<file path="src/rtl/line_buf_ctrl.sv">
// line_buf_ctrl: sequencing controller for the BRAM line-delay chain of the
// 5x5 convolution filter. Generates the shared cyclic BRAM address and the
// enable/write strobes from the {vs,hs,de} status bus. Measures the active
// line width and counts how many delayed lines hold consistent data.
// Optional build macro: WIDTH_LOCK_EN (adopt a new width only after two
// consecutive lines agree on it).
module line_buf_ctrl #(
  parameter int ADDR_W = 11,
  parameter int DEPTH  = 4,
  parameter int CNT_W  = 12
) (
  input  logic              clk,
  input  logic              rst,
  input  logic [2:0]        stat_in,
  output logic [ADDR_W-1:0] bram_addr_o,
  output logic              bram_en_o,
  output logic              bram_we_o,
  output logic [CNT_W-1:0]  line_width_o,
  output logic [2:0]        lines_valid_o,
  output logic              win_valid_o,
  output logic [CNT_W-1:0]  col_o,
  output logic [CNT_W-1:0]  row_o,
  output logic              width_err_o
);

  localparam logic [2:0] DEPTH_V = 3'(DEPTH);
`ifdef WIDTH_LOCK_EN
  // Both agreeing lines were written at the same addresses, so both count.
  localparam logic [2:0] LOCK_LV = (DEPTH >= 2) ? 3'd2 : 3'(DEPTH);
`endif

  typedef enum logic [1:0] {S_IDLE, S_FILL, S_RUN} state_t;

  state_t              state_q, state_d;
  logic                de_q, vs_q;
  logic [ADDR_W-1:0]   cnt_q, cnt_d;
  logic                sat_q, sat_d;
  logic [CNT_W-1:0]    col_q, col_d;
  logic [CNT_W-1:0]    row_q, row_d, row_le;
  logic [2:0]          lv_q, lv_d, lv_le;
  logic [CNT_W-1:0]    lw_q, lw_d;
  logic                err_q, err_d;
  logic                win_q, win_d;
  logic [CNT_W-1:0]    cand_q, cand_d;
  logic                cand_vld_q, cand_vld_d;

  logic                de, vs, de_rise, de_fall, vs_rise, line_end;
  logic [CNT_W-1:0]    meas;
  logic                unused_hs;

  // hs carries no sequencing meaning here: the address must not jump on hs,
  // otherwise blanking would disturb the RAM contents.
  assign unused_hs = stat_in[1];
  assign de        = stat_in[0];
  assign vs        = stat_in[2];
  assign de_rise   = de & ~de_q;
  assign de_fall   = ~de & de_q;
  assign vs_rise   = vs & ~vs_q;
  assign line_end  = de_fall & (state_q != S_IDLE);
  assign meas      = CNT_W'(cnt_q) + CNT_W'(1);

  // Pixel counter / BRAM address: restart on de rise, advance on de, hold at top.
  always_comb begin
    cnt_d = cnt_q;
    sat_d = sat_q;
    if (de_rise) begin
      cnt_d = '0;
      sat_d = 1'b0;
    end else if (de) begin
      if (cnt_q == '1) sat_d = 1'b1;
      else             cnt_d = cnt_q + ADDR_W'(1);
    end
  end

  // Line-end bookkeeping (width check, row and valid-line count), then vs clear.
  always_comb begin
    lw_d       = lw_q;
    lv_le      = lv_q;
    row_le     = row_q;
    err_d      = 1'b0;
    cand_d     = cand_q;
    cand_vld_d = cand_vld_q;
    if (line_end) begin
      row_le = row_q + CNT_W'(1);
      if (sat_q) begin
        // Overlong line: RAM tail was overwritten in place, nothing usable.
        err_d      = 1'b1;
        lv_le      = '0;
        cand_vld_d = 1'b0;
      end else if (lw_q == '0) begin
        lw_d  = meas;
        lv_le = (lv_q == DEPTH_V) ? lv_q : lv_q + 3'd1;
      end else if (meas == lw_q) begin
        lv_le      = (lv_q == DEPTH_V) ? lv_q : lv_q + 3'd1;
        cand_vld_d = 1'b0;
      end else begin
        err_d = 1'b1;
`ifdef WIDTH_LOCK_EN
        if (cand_vld_q && (cand_q == meas)) begin
          lw_d       = meas;
          lv_le      = LOCK_LV;
          cand_vld_d = 1'b0;
        end else begin
          cand_d     = meas;
          cand_vld_d = 1'b1;
          lv_le      = '0;
        end
`else
        lw_d  = meas;
        lv_le = 3'd1;
`endif
      end
    end
    lv_d  = lv_le;
    row_d = row_le;
    if (vs_rise) begin
      lv_d       = '0;
      row_d      = '0;
      cand_vld_d = 1'b0;
    end
  end

  // FSM state register.
  always_ff @(posedge clk) begin
    if (rst) state_q <= S_IDLE;
    else     state_q <= state_d;
  end

  // FSM next state: leave IDLE on vs, then RUN exactly while the window is full.
  always_comb begin
    state_d = state_q;
    case (state_q)
      S_IDLE:  if (vs_rise) state_d = S_FILL;
      S_FILL,
      S_RUN:   state_d = (lv_d == DEPTH_V) ? S_RUN : S_FILL;
      default: state_d = S_IDLE;
    endcase
  end

  // FSM outputs: window valid only in RUN, column hidden while idle.
  always_comb begin
    win_d = (state_d == S_RUN) & de;
    col_d = (state_d == S_IDLE) ? '0 : CNT_W'(cnt_d);
  end

  // Datapath registers.
  always_ff @(posedge clk) begin
    if (rst) begin
      de_q       <= 1'b0;
      vs_q       <= 1'b0;
      cnt_q      <= '0;
      sat_q      <= 1'b0;
      col_q      <= '0;
      row_q      <= '0;
      lv_q       <= '0;
      lw_q       <= '0;
      err_q      <= 1'b0;
      win_q      <= 1'b0;
      cand_q     <= '0;
      cand_vld_q <= 1'b0;
    end else begin
      de_q       <= de;
      vs_q       <= vs;
      cnt_q      <= cnt_d;
      sat_q      <= sat_d;
      col_q      <= col_d;
      row_q      <= row_d;
      lv_q       <= lv_d;
      lw_q       <= lw_d;
      err_q      <= err_d;
      win_q      <= win_d;
      cand_q     <= cand_d;
      cand_vld_q <= cand_vld_d;
    end
  end

  assign bram_addr_o   = cnt_q;
  assign bram_en_o     = de_q;
  assign bram_we_o     = de_q;
  assign line_width_o  = lw_q;
  assign lines_valid_o = lv_q;
  assign win_valid_o   = win_q;
  assign col_o         = col_q;
  assign row_o         = row_q;
  assign width_err_o   = err_q;

endmodule

</file>
<file path="config.mk">
export PLATFORM = asap7
export DESIGN_NAME = line_buf_ctrl
export DESIGN_NICKNAME = d
export VERILOG_FILES = /design/src/rtl/line_buf_ctrl.sv
export SDC_FILE = /design/constraint.sdc
export NUM_CORES = 1
export LEC_CHECK = 0
export ABC_AREA = 1
export BUFFER_PORTS_ARGS = -buffer_cell BUFx4_ASAP7_75t_R
export CORE_MARGIN = 1
export CORE_UTILIZATION = 32
export CORNER = BC
export CTS_CLUSTER_DIAMETER = 15
export DETAILED_ROUTE_END_ITERATION = 8
export HOLD_SLACK_MARGIN = 10.0
export PLACE_DENSITY = 0.63
export SLEW_MARGIN = 40
export SYNTH_ARGS = -nofsm -noshare
export SYNTH_HDL_FRONTEND = slang
export SYNTH_SLANG_ARGS = --single-unit
</file>
<file path="constraint.sdc">
# times in ps, capacitances in fF
create_clock -name clk -period 370 [get_ports clk]
set_input_delay 18.5 -clock clk [delete_from_list [all_inputs] [get_ports clk]]
set_output_delay 18.5 -clock clk [all_outputs]
set_load 1 [all_outputs]
</file>
== Word-level counts from Yosys, hierarchy flattened ==
Index checks and enable logic that the tools add are counted.
Storage, ports and cells
  bits in registers: 57
  bits of input ports: 5
  output and inout bits: 54
Operators by class
  add/subtract/negate cells: 4
  eq/ne operators: 8
  muxes and demuxes: 17
  bitwise operators: 10
  reductions and logical operators: 11
Operators with widths (number)
  11-bit 2-to-1 mux: 3
  12-bit 2-to-1 mux: 2
  3-bit 2-to-1 mux: 6
  11-bit by 1-bit adder with 12-bit output, second input constant: 1
  12-bit by 1-bit adder with 12-bit output, second input constant: 1
  12-bit == test: 1
  12-bit zero test: 1
  11-bit by 1-bit adder with 11-bit output, second input constant: 1
  11-bit == test, second input constant: 1
  2-bit OR reduction: 5
  3-bit == test, second input constant: 2
  1-bit bitwise AND: 5
  1-bit NOT: 5
  2-bit == test, second input constant: 2
  2-bit zero test: 2
  2-bit 2-to-1 mux: 2
  2-bit case mux with 2 select lines: 1
  3-bit by 1-bit adder with 3-bit output, second input constant: 1
  1-bit 2-to-1 mux: 3
  3-bit AND reduction: 1
  2-bit by 1-bit == test with 1-bit output, second input constant: 1
  2-bit inequality test, second input constant: 1
  2-bit AND reduction: 1
  2-bit nonzero test: 1

== Logic depth before layout (Yosys ltp) ==
Gate-level depths: netlist of the first run.
  depth after elaboration: 12
  depth in mapped cells: 15
  depth with buffers taken out: 14

== Least setup slack after synthesis of the first run ==
No wires, ideal clock.
  path kind: reg2reg
  start: reg cnt_q[2], in the netlist bram_addr_o[2]
  end: reg lw_q[4], in the netlist line_width_o[4]
  library setup time: 11.2 ps
  arrival time: 270.3 ps
  required time: 358.8 ps
  setup slack: 88.5 ps
  stages on the path, launching flop included: 15
  buffers on the path: 1
  clock period less this slack: 281.5 ps
  cells stage by stage: DFFHQNx1 -> NOR2x1 -> NAND2x2 -> NOR2x2 -> NAND2x1 -> INVx2 -> NOR2x2 -> INVx2 -> AOI22x1 -> AND2x2 -> AND4x2 -> NOR2x2 -> BUFx6f -> OAI21x1 -> AOI21x1
On the way
  cells in the longest elaborated chain, start to end: 4
RTL lines
  start, declared: RTL line 36  | logic [ADDR_W-1:0] cnt_q, cnt_d;
  start signal, assigned: RTL line 164  | cnt_q <= cnt_d;
  11-bit by 1-bit adder with 12-bit output (*): RTL line 60  | assign meas = CNT_W'(cnt_q) + CNT_W'(1);
  12-bit == test: RTL line 93  | end else if (meas == lw_q) begin
  2-bit inequality test (no line)
  3-bit AND reduction (no line)
  end signal, assigned: RTL line 169  | lw_q <= lw_d;
  end, declared: RTL line 41  | logic [CNT_W-1:0] lw_q, lw_d;
Every way passes the cells marked *; elsewhere a longest branch is shown, timed or not. The select of a mux whose other input is x is not followed.
A chain may end at the register's enable or synchronous reset.

== Final worst setup path of the first run ==
  start: reg cnt_q[5], in the netlist bram_addr_o[5]
  end: reg lw_q[11], in the netlist line_width_o[11]
The elaborated chain is that of the path after synthesis.

==> results.json, run 1 <==
{
  "synth_area_sq_um": 47.5,
  "worst-path-buf-inv": 2,
  "maxSlewHeadroom": 0.630,
  "grt_max_degree": 24,
  "yosys_warnings": 1,
  "routed_wirelength_um": 925,
  "die_area_sq_um": 201,
  "ant_nets": 0,
  "routabilityCongestion": 0.546,
  "worst-setup-path-type": "reg2reg",
  "worstHoldPathType": "in2reg",
  "numCtsBuffers": 5,
  "clk_path_buf_depth": 2,
  "cts_tree": "built",
  "start_util": 0.329,
  "insertion_delay_ps": 45,
  "skew_ps": 3.35,
  "synth_area_leaders": "DFFHQNx1 34%, NOR2x1 9.6%, INVx1 7.4%, NAND2x1 6.6%, OAI21x1 5.9%",
  "gr-total-overflow": 0,
  "layout-drive-gt1-share": 0.270,
  "postCtsSetupBuffers": 0,
  "ios": 59,
  "m2Wirelength_um": 387,
  "cp_slowest_cell": "DFFHQNx1",
  "slowest_delay_ps": 59,
  "ys_ff_latch": 56,
  "viasPerCell": 5.97,
  "postCtsHoldBufs": 5,
  "rows": 44,
  "cts_root_buffer": "BUFx4",
  "power_density_mw_per_mm2": 8250,
  "cp-start-kind": "flip-flop",
  "final_net_count": 464,
  "synth-main-ff-cell": "DFFHQNx1",
  "postLayoutCoreUtil": 0.389,
  "status": "finished clean",
  "antenna_cells": 0,
  "period_minus_slack_ps": 329,
  "avgSynthCellArea_sq_um": 0.118,
  "final_common_cell": "INVx1",
  "final_cell_mix": "80 x INVx1, 61 x BUFx4, 56 x DFFHQNx1, 52 x NOR2x1, 36 x NAND2x1",
  "htreeDepth": 2,
  "core-area_sq_um": 144,
  "cp.required_ps": 402,
  "cp.arrival_ps": 361,
  "synth_top_area_cell": "DFFHQNx1",
  "dp.final_hpwl_um": 748,
  "grt_pass1_vias": 3177,
  "syn-num-nets": 408,
  "dieWidth_um": 14.2,
  "whs_ps": 10.8,
  "hold_viol_final": 0,
  "finalSetupViolCount": 0,
  "final_area_sq_um": 56.2,
  "grt_pass1_wl_mm": 1.50,
  "setup-tns-final_ps": 0,
  "slew_violations": 0,
  "ys_seq_area_frac": 0.344,
  "ir_drop_mv": 2.25,
  "netlist.area_leader.share": 0.344,
  "die_h_um": 14.2,
  "drc": 0,
  "cellLeakagePower_nw": 35.8,
  "dpl_cell_area_sq_um": 54.7,
  "drt_iter0_markers": 69,
  "end_kind": "flip-flop",
  "cp_common_cell": "NOR2x2",
  "synth.distinct_cells": 30,
  "path_clk_slew_ps": 23,
  "grt_use_total": 0.0587,
  "fmax_ghz": 3.04,
  "critPathTopFamily": "simple AND/OR/NAND/NOR gates",
  "placed_cells": 535,
  "crit_chain": "NOR2x1, NAND2x2, NOR2x2, NAND2x1, INVx2, NOR2x2, INVx2, OA21x2, AND2x2, AND4x2, NOR2x2, NOR2x1, AOI211x1",
  "portBuffers": 56,
  "async_flop_share": 0,
  "period_share": 0.889,
  "path_max_fanout": 23,
  "cts_resized": 0,
  "firstDrtPassIters": 3,
  "wl_per_cell_um": 1.69,
  "cts.sinks": 56,
  "areaGrowthSynthToFinish_pct": 18.2,
  "vias": 3273,
  "top_layer": "M5",
  "rsz0062_at_grt": "false",
  "m4_length_um": 48,
  "max_cap_viol_count": 0,
  "wl_m3_um": 449,
  "tightest_slew_ps": 118,
  "synthCells": 403,
  "final_cells": 548
}
## routing by layer
metal / global-route usage / up-vias
M2: 0.133 / 1745
M4: 0.0138 / 45
M5: 0.0209 / 0
M6: 0 / 0
M1: - / 1361
M3: 0.118 / 122
M7: 0 / -
## final timing paths
kind / startpoint / end / slack [ps] / cells past startpoint
worst max-delay path: bram_addr_o[5] / line_width_o[11] / 41 / 13
worst max register to register: bram_addr_o[5] / line_width_o[11] / 41 / 13
worst min register to register: row_o[9] / row_o[9] / 47 / 2
worst min-delay path: rst / line_width_o[3] / 11 / 3
## stage by stage
| stage | power, mW | worst slack, ps |
|---|---|---|
| floorplan | 0.306 | 88.5 |
| global placement | 0.319 | 45.3 |
| detailed placement | 0.319 | 42.0 |
| CTS | 0.466 | 44.8 |
| global route | 0.475 | 27.3 |
| finish | 0.463 | 40.9 |
## cell families after synthesis
group / after synthesis / synth area share
AND/OR/NAND/NOR: 150 / 0.309
buffers and inverters: 96 / 0.103
AO/OA/AOI/OAI: 88 / 0.203
flip-flops: 56 / 0.344
XOR/XNOR: 12 / 0.0405
other: 1 / 0.000920
## synthesized netlist by cell type (3+ instances only)
library cell and number:
AND2x2 18, AND3x1 13, AND4x1 4, AO21x1 24, AOI211x1 3, AOI21x1 23
BUFx2 8, BUFx6f 3, DFFHQNx1 56, INVx1 80, INVx2 3, NAND2x1 36
NAND2x2 3, NAND3x1 7, NOR2x1 52, NOR2x2 4, NOR3x1 7, OA21x2 11
OAI21x1 24, OR4x1 4, XNOR2x2 3, XOR2x2 9
## power breakdown
group          total [mW]  internal (mW)  switching [mW]  leakage, nW
clock network       0.153         0.0786          0.0744        0.968
logic              0.0718         0.0322          0.0396         25.6
registers           0.239          0.233         0.00574         9.20
total               0.463          0.344           0.120         35.8
## layout make-up
cell class              count  area, sq um
fillers                   750         88.2
multi-input cells         250         26.3
tie cells                   1       0.0437
repair buffers             62         6.17
well taps                  88         2.57
inverters                  83         3.67
flip-flops and latches     56         16.3
clock buffers               8         1.14
## state kept, by name (all words and copies together) (netlist names)
register	cells
line_width_o	12
win_valid_o	1
bram_addr_o	11
sat_q	1
bram_en_o	1
vs_q	1
state_q	2
lines_valid_o	3
col_o	11
row_o	12
width_err_o	1
## worst register-to-register path: stages (launching register included)
cell      delay [ps]
DFFHQNx1          59
NOR2x1            33
NAND2x2           24
NOR2x2            20
NAND2x1           20
INVx2             12
NOR2x2            11
INVx2             12
OA21x2            18
AND2x2            14
AND4x2            15
NOR2x2            41
NOR2x1            25
AOI211x1          13
(Power assumes the default switching activity.)
==> inputs of run 2 (changes only) <==
CORE_ASPECT_RATIO = 0.8   (was default)
==> results.json, run 2 (synthesized netlist as in run 1, its figures left out) <==
{
  "path_clk_slew_ps": 24,
  "viasPerCell": 6.09,
  "cp.arrival_ps": 364,
  "end_kind": "flip-flop",
  "cp.required_ps": 405,
  "final_cell_mix": "80 x INVx1, 61 x BUFx4, 56 x DFFHQNx1, 52 x NOR2x1, 36 x NAND2x1",
  "layout-drive-gt1-share": 0.276,
  "portBuffers": 56,
  "wl_m3_um": 400,
  "postLayoutCoreUtil": 0.382,
  "die_h_um": 12.9,
  "worst-setup-path-type": "reg2reg",
  "grt_pass1_vias": 3171,
  "core-area_sq_um": 146,
  "period_share": 0.888,
  "place_ws_ps": 44.0,
  "antenna_cells": 0,
  "gr-total-overflow": 0,
  "grt_use_total": 0.0586,
  "wl_per_cell_um": 1.71,
  "path_max_fanout": 23,
  "ant_nets": 0,
  "htreeDepth": 2,
  "insertion_delay_ps": 47,
  "firstDrtPassIters": 2,
  "setup-tns-final_ps": 0,
  "total_power_mw": 0.439,
  "ios": 59,
  "power_density_mw_per_mm2": 7840,
  "cts_root_buffer": "BUFx4",
  "worstHoldPathType": "in2reg",
  "numCtsBuffers": 5,
  "rsz0062_at_grt": "false",
  "drc": 0,
  "max_cap_viol_count": 0,
  "fmax_ghz": 3.04,
  "status": "finished clean",
  "maxSlewHeadroom": 0.702,
  "cts_tree": "built",
  "final_cells": 544,
  "dp.final_hpwl_um": 730,
  "final_common_cell": "INVx1",
  "routabilityCongestion": 0.530,
  "skew_ps": 3.64,
  "tightest_slew_ps": 95.3,
  "m2Wirelength_um": 409,
  "rows": 40,
  "routed_wirelength_um": 931,
  "slew_violations": 0,
  "hold_viol_final": 0,
  "grt_pass1_wl_mm": 1.50,
  "areaGrowthSynthToFinish_pct": 17.8,
  "drt_iter0_markers": 46,
  "cellLeakagePower_nw": 35.7,
  "grt_max_degree": 24,
  "die_area_sq_um": 202,
  "layout_setup_ws_ps": 41.5,
  "period_minus_slack_ps": 329,
  "final_net_count": 468,
  "clk_path_buf_depth": 2,
  "cts_resized": 0,
  "ir_drop_mv": 2.72,
  "placed_cells": 529,
  "cp-start-kind": "flip-flop",
  "vias": 3315,
  "dieWidth_um": 15.6,
  "start_util": 0.325,
  "finalSetupViolCount": 0,
  "m4_length_um": 79,
  "cts.sinks": 56
}
[run 2: where the power goes]
part | leakage [nW] | switching (mW) | total [mW] | internal [mW]
clock network | 0.663 | 0.0827 | 0.127 | 0.0447
logic | 25.9 | 0.0403 | 0.0732 | 0.0329
registers | 9.20 | 0.00544 | 0.238 | 0.233
total | 35.7 | 0.128 | 0.439 | 0.311
[run 2: routing by layer]
metal  global-route usage  share of wire
M7                      0              0
M6                      0              0
M5                 0.0224          0.045
M4                 0.0224          0.085
M3                  0.105           0.43
M2                  0.139           0.44
[run 2: worst max-delay path: stages (launching register included)]
cell and delay [ps]:
DFFHQNx1 61, NOR2x2 25, NAND2x2 25, NOR2x2 23
NAND2x2 16, INVx1 19, OAI21x1 18, INVx1 12
OA21x2 18, AND4x2 17, NOR2x2 40, NOR2x1 18
AOI211x1 12
[run 2: path summary, 6_finish.rpt]
path	slack, ps	end	depth (start not counted)	startpoint
worst min-delay path	16	bram_en_o	4	stat_in[0]
worst max register to register	41	line_width_o[3]	12	bram_addr_o[1]
worst max-delay path	41	line_width_o[3]	12	bram_addr_o[1]
worst min register to register	47	row_o[9]	2	row_o[9]
[run 2: layout make-up]
cell class	instances	area, sq um
inverter	83	3.67
timing repair buffer	66	6.49
clock inverter	2	0.233
fill	757	90.4
clock buffer	6	0.627
multi-input combinational	250	26.3
tie	1	0.0437
tap	80	2.33
sequential	56	16.3
[run 2: metrics by stage]
step | hold WS [ps] | instance area, sq um
2_1_floorplan | 20.7 | 47.5
3_3_place_gp | 39.4 | 54.6
3_5_place_dp | 39.7 | 54.6
4_1_cts | 11.2 | 55.9
5_1_grt | 15.1 | 56.0
6_report | 16.3 | 56.0
[run 2: what timing repair did]
action                    in CTS  in global routing
hold endpoints to repair      18                  1
setup buffers                  0                  0
hold buffers                   6                  1
==> inputs of run 3 (changes only) <==
BUFFER_PORTS_ARGS = default   (was -buffer_cell BUFx4_ASAP7_75t_R)
DONT_BUFFER_PORTS = 1   (was default)
PLACE_DENSITY = 0.59   (was 0.63)
==> results.json, run 3 (synthesized netlist as in run 1, its figures left out) <==
{
  "finalSetupViolCount": 0,
  "cp-start-kind": "flip-flop",
  "period_share": 0.907,
  "htreeDepth": 2,
  "nFillCells": 705,
  "postLayoutCoreUtil": 0.348,
  "drc": 0,
  "cts_tree": "built",
  "routabilityCongestion": 0.544,
  "power_density_mw_per_mm2": 9630,
  "rows": 40,
  "ir_drop_mv": 2.99,
  "min_from": "rst",
  "fmax_ghz": 2.98,
  "path_max_fanout": 23,
  "worstRegToRegCells": 14,
  "skew_ps": 5.60,
  "min_path_cells": 3,
  "viasPerCell": 6.34,
  "clk_path_buf_depth": 2,
  "insertion_delay_ps": 48,
  "maxSlewHeadroom": 0.644,
  "final_common_cell": "INVx1",
  "end_kind": "flip-flop",
  "ant_nets": 0,
  "routed_wirelength_um": 941,
  "layout_setup_ws_ps": 34.4,
  "drt_iter0_markers": 59,
  "rsz0062_at_grt": "false",
  "worstHoldPathType": "in2reg",
  "wl_per_cell_um": 1.92,
  "grt_pass1_vias": 2859,
  "m4_usage": 0.0224,
  "firstDrtPassIters": 4,
  "vias": 3099,
  "layout-drive-gt1-share": 0.178,
  "grt_use_total": 0.0576,
  "slew_violations": 0,
  "setup-tns-final_ps": 0,
  "gr-total-overflow": 0,
  "start_util": 0.325,
  "r2r_end": "line_width_o[10]",
  "cp.required_ps": 416,
  "status": "finished clean",
  "grt_pass1_wl_mm": 1.47,
  "dpl_cell_area_sq_um": 48.8,
  "antenna_cells": 0,
  "cts.sinks": 56,
  "areaGrowthSynthToFinish_pct": 7.21,
  "grt-busiest-layer": "M2",
  "period_minus_slack_ps": 336,
  "whs_endpoint": "line_width_o[3]",
  "die_area_sq_um": 202,
  "path_clk_slew_ps": 29,
  "final_area_sq_um": 51.0,
  "grtUsagem3": 0.106,
  "use_m2": 0.134,
  "ios": 59,
  "dp.final_hpwl_um": 742,
  "core-area_sq_um": 146,
  "final_net_count": 413,
  "tightest_slew_ps": 114,
  "numCtsBuffers": 5,
  "cellLeakagePower_nw": 30.9,
  "cts_root_buffer": "BUFx4",
  "grt_max_degree": 24,
  "portBuffers": 0,
  "dieWidth_um": 15.6,
  "r2r_slack_ps": 34,
  "die_h_um": 12.9,
  "final_cell_mix": "80 x INVx1, 56 x DFFHQNx1, 52 x NOR2x1, 36 x NAND2x1",
  "cts_resized": 0,
  "worst-setup-path-type": "reg2reg",
  "r2r_start": "bram_addr_o[1]",
  "hold_viol_final": 0,
  "max_cap_viol_count": 0,
  "place_ws_ps": 41.0,
  "cp.arrival_ps": 382
}
run 3: how the worst max path moves through the flow:
stage,start,slack (ps),endpoint
after floorplan,bram_addr_o[2],89,line_width_o[4]
after global placement,bram_addr_o[1],46,line_width_o[5]
after detailed placement,bram_addr_o[1],41,line_width_o[5]
after CTS,bram_addr_o[1],34,line_width_o[10]
after global routing,bram_addr_o[1],24,line_width_o[10]
final,bram_addr_o[1],34,line_width_o[10]
run 3: per-stage QoR:
stage / power, mW / hold slack (ps) / instances
2_1_floorplan: 0.306 / 20.7 / 403
3_3_place_gp: 0.308 / 18.1 / 472
3_5_place_dp: 0.308 / 18.0 / 472
4_1_cts: 0.495 / 17.0 / 489
5_1_grt: 0.503 / 18.3 / 489
6_report: 0.491 / 17.8 / 489
run 3: area by class of cell:
type                            count  area [sq um]  area share
Inverter                           83          3.67      0.0721
Multi-Input combinational cell    250          26.3       0.515
Clock buffer                        7          1.39      0.0272
Timing Repair Buffer               11         0.831      0.0163
Tie cell                            1        0.0437    0.000858
Tap cell                           80          2.33      0.0458
Sequential cell                    56          16.3       0.320
Clock inverter                      1         0.102     0.00200
run 3: power by group:
group / internal, mW / total, mW / switching, mW
Combinational: 0.0253 / 0.0645 / 0.0392
Sequential: 0.233 / 0.239 / 0.00549
Clock: 0.107 / 0.187 / 0.0806
run 3: layer usage:
layer  vias up  wire length, um
M7           -                0
M6           0                0
M5           2               47
M4          45               78
M3         147              408
M2        1646              406
M1        1259                -
run 3: critical path, stage by stage, from the launching register on:
cell and delay, ps:
DFFHQNx1 61, NOR2x2 26, NAND2x2 26, NOR2x2 23, NAND2x1 19, INVx2 12
NOR2x2 10, INVx2 11, AOI22x1 12, AND2x2 16, AND4x2 29, NOR2x2 37
NAND2x1 22, AOI21x1 8, BUFx2 17
run 3: repair_timing:
action,4_1_cts,5_1_grt
setup buffers,0,0
endpoints found under the hold margin,39,0
hold buffers,9,0
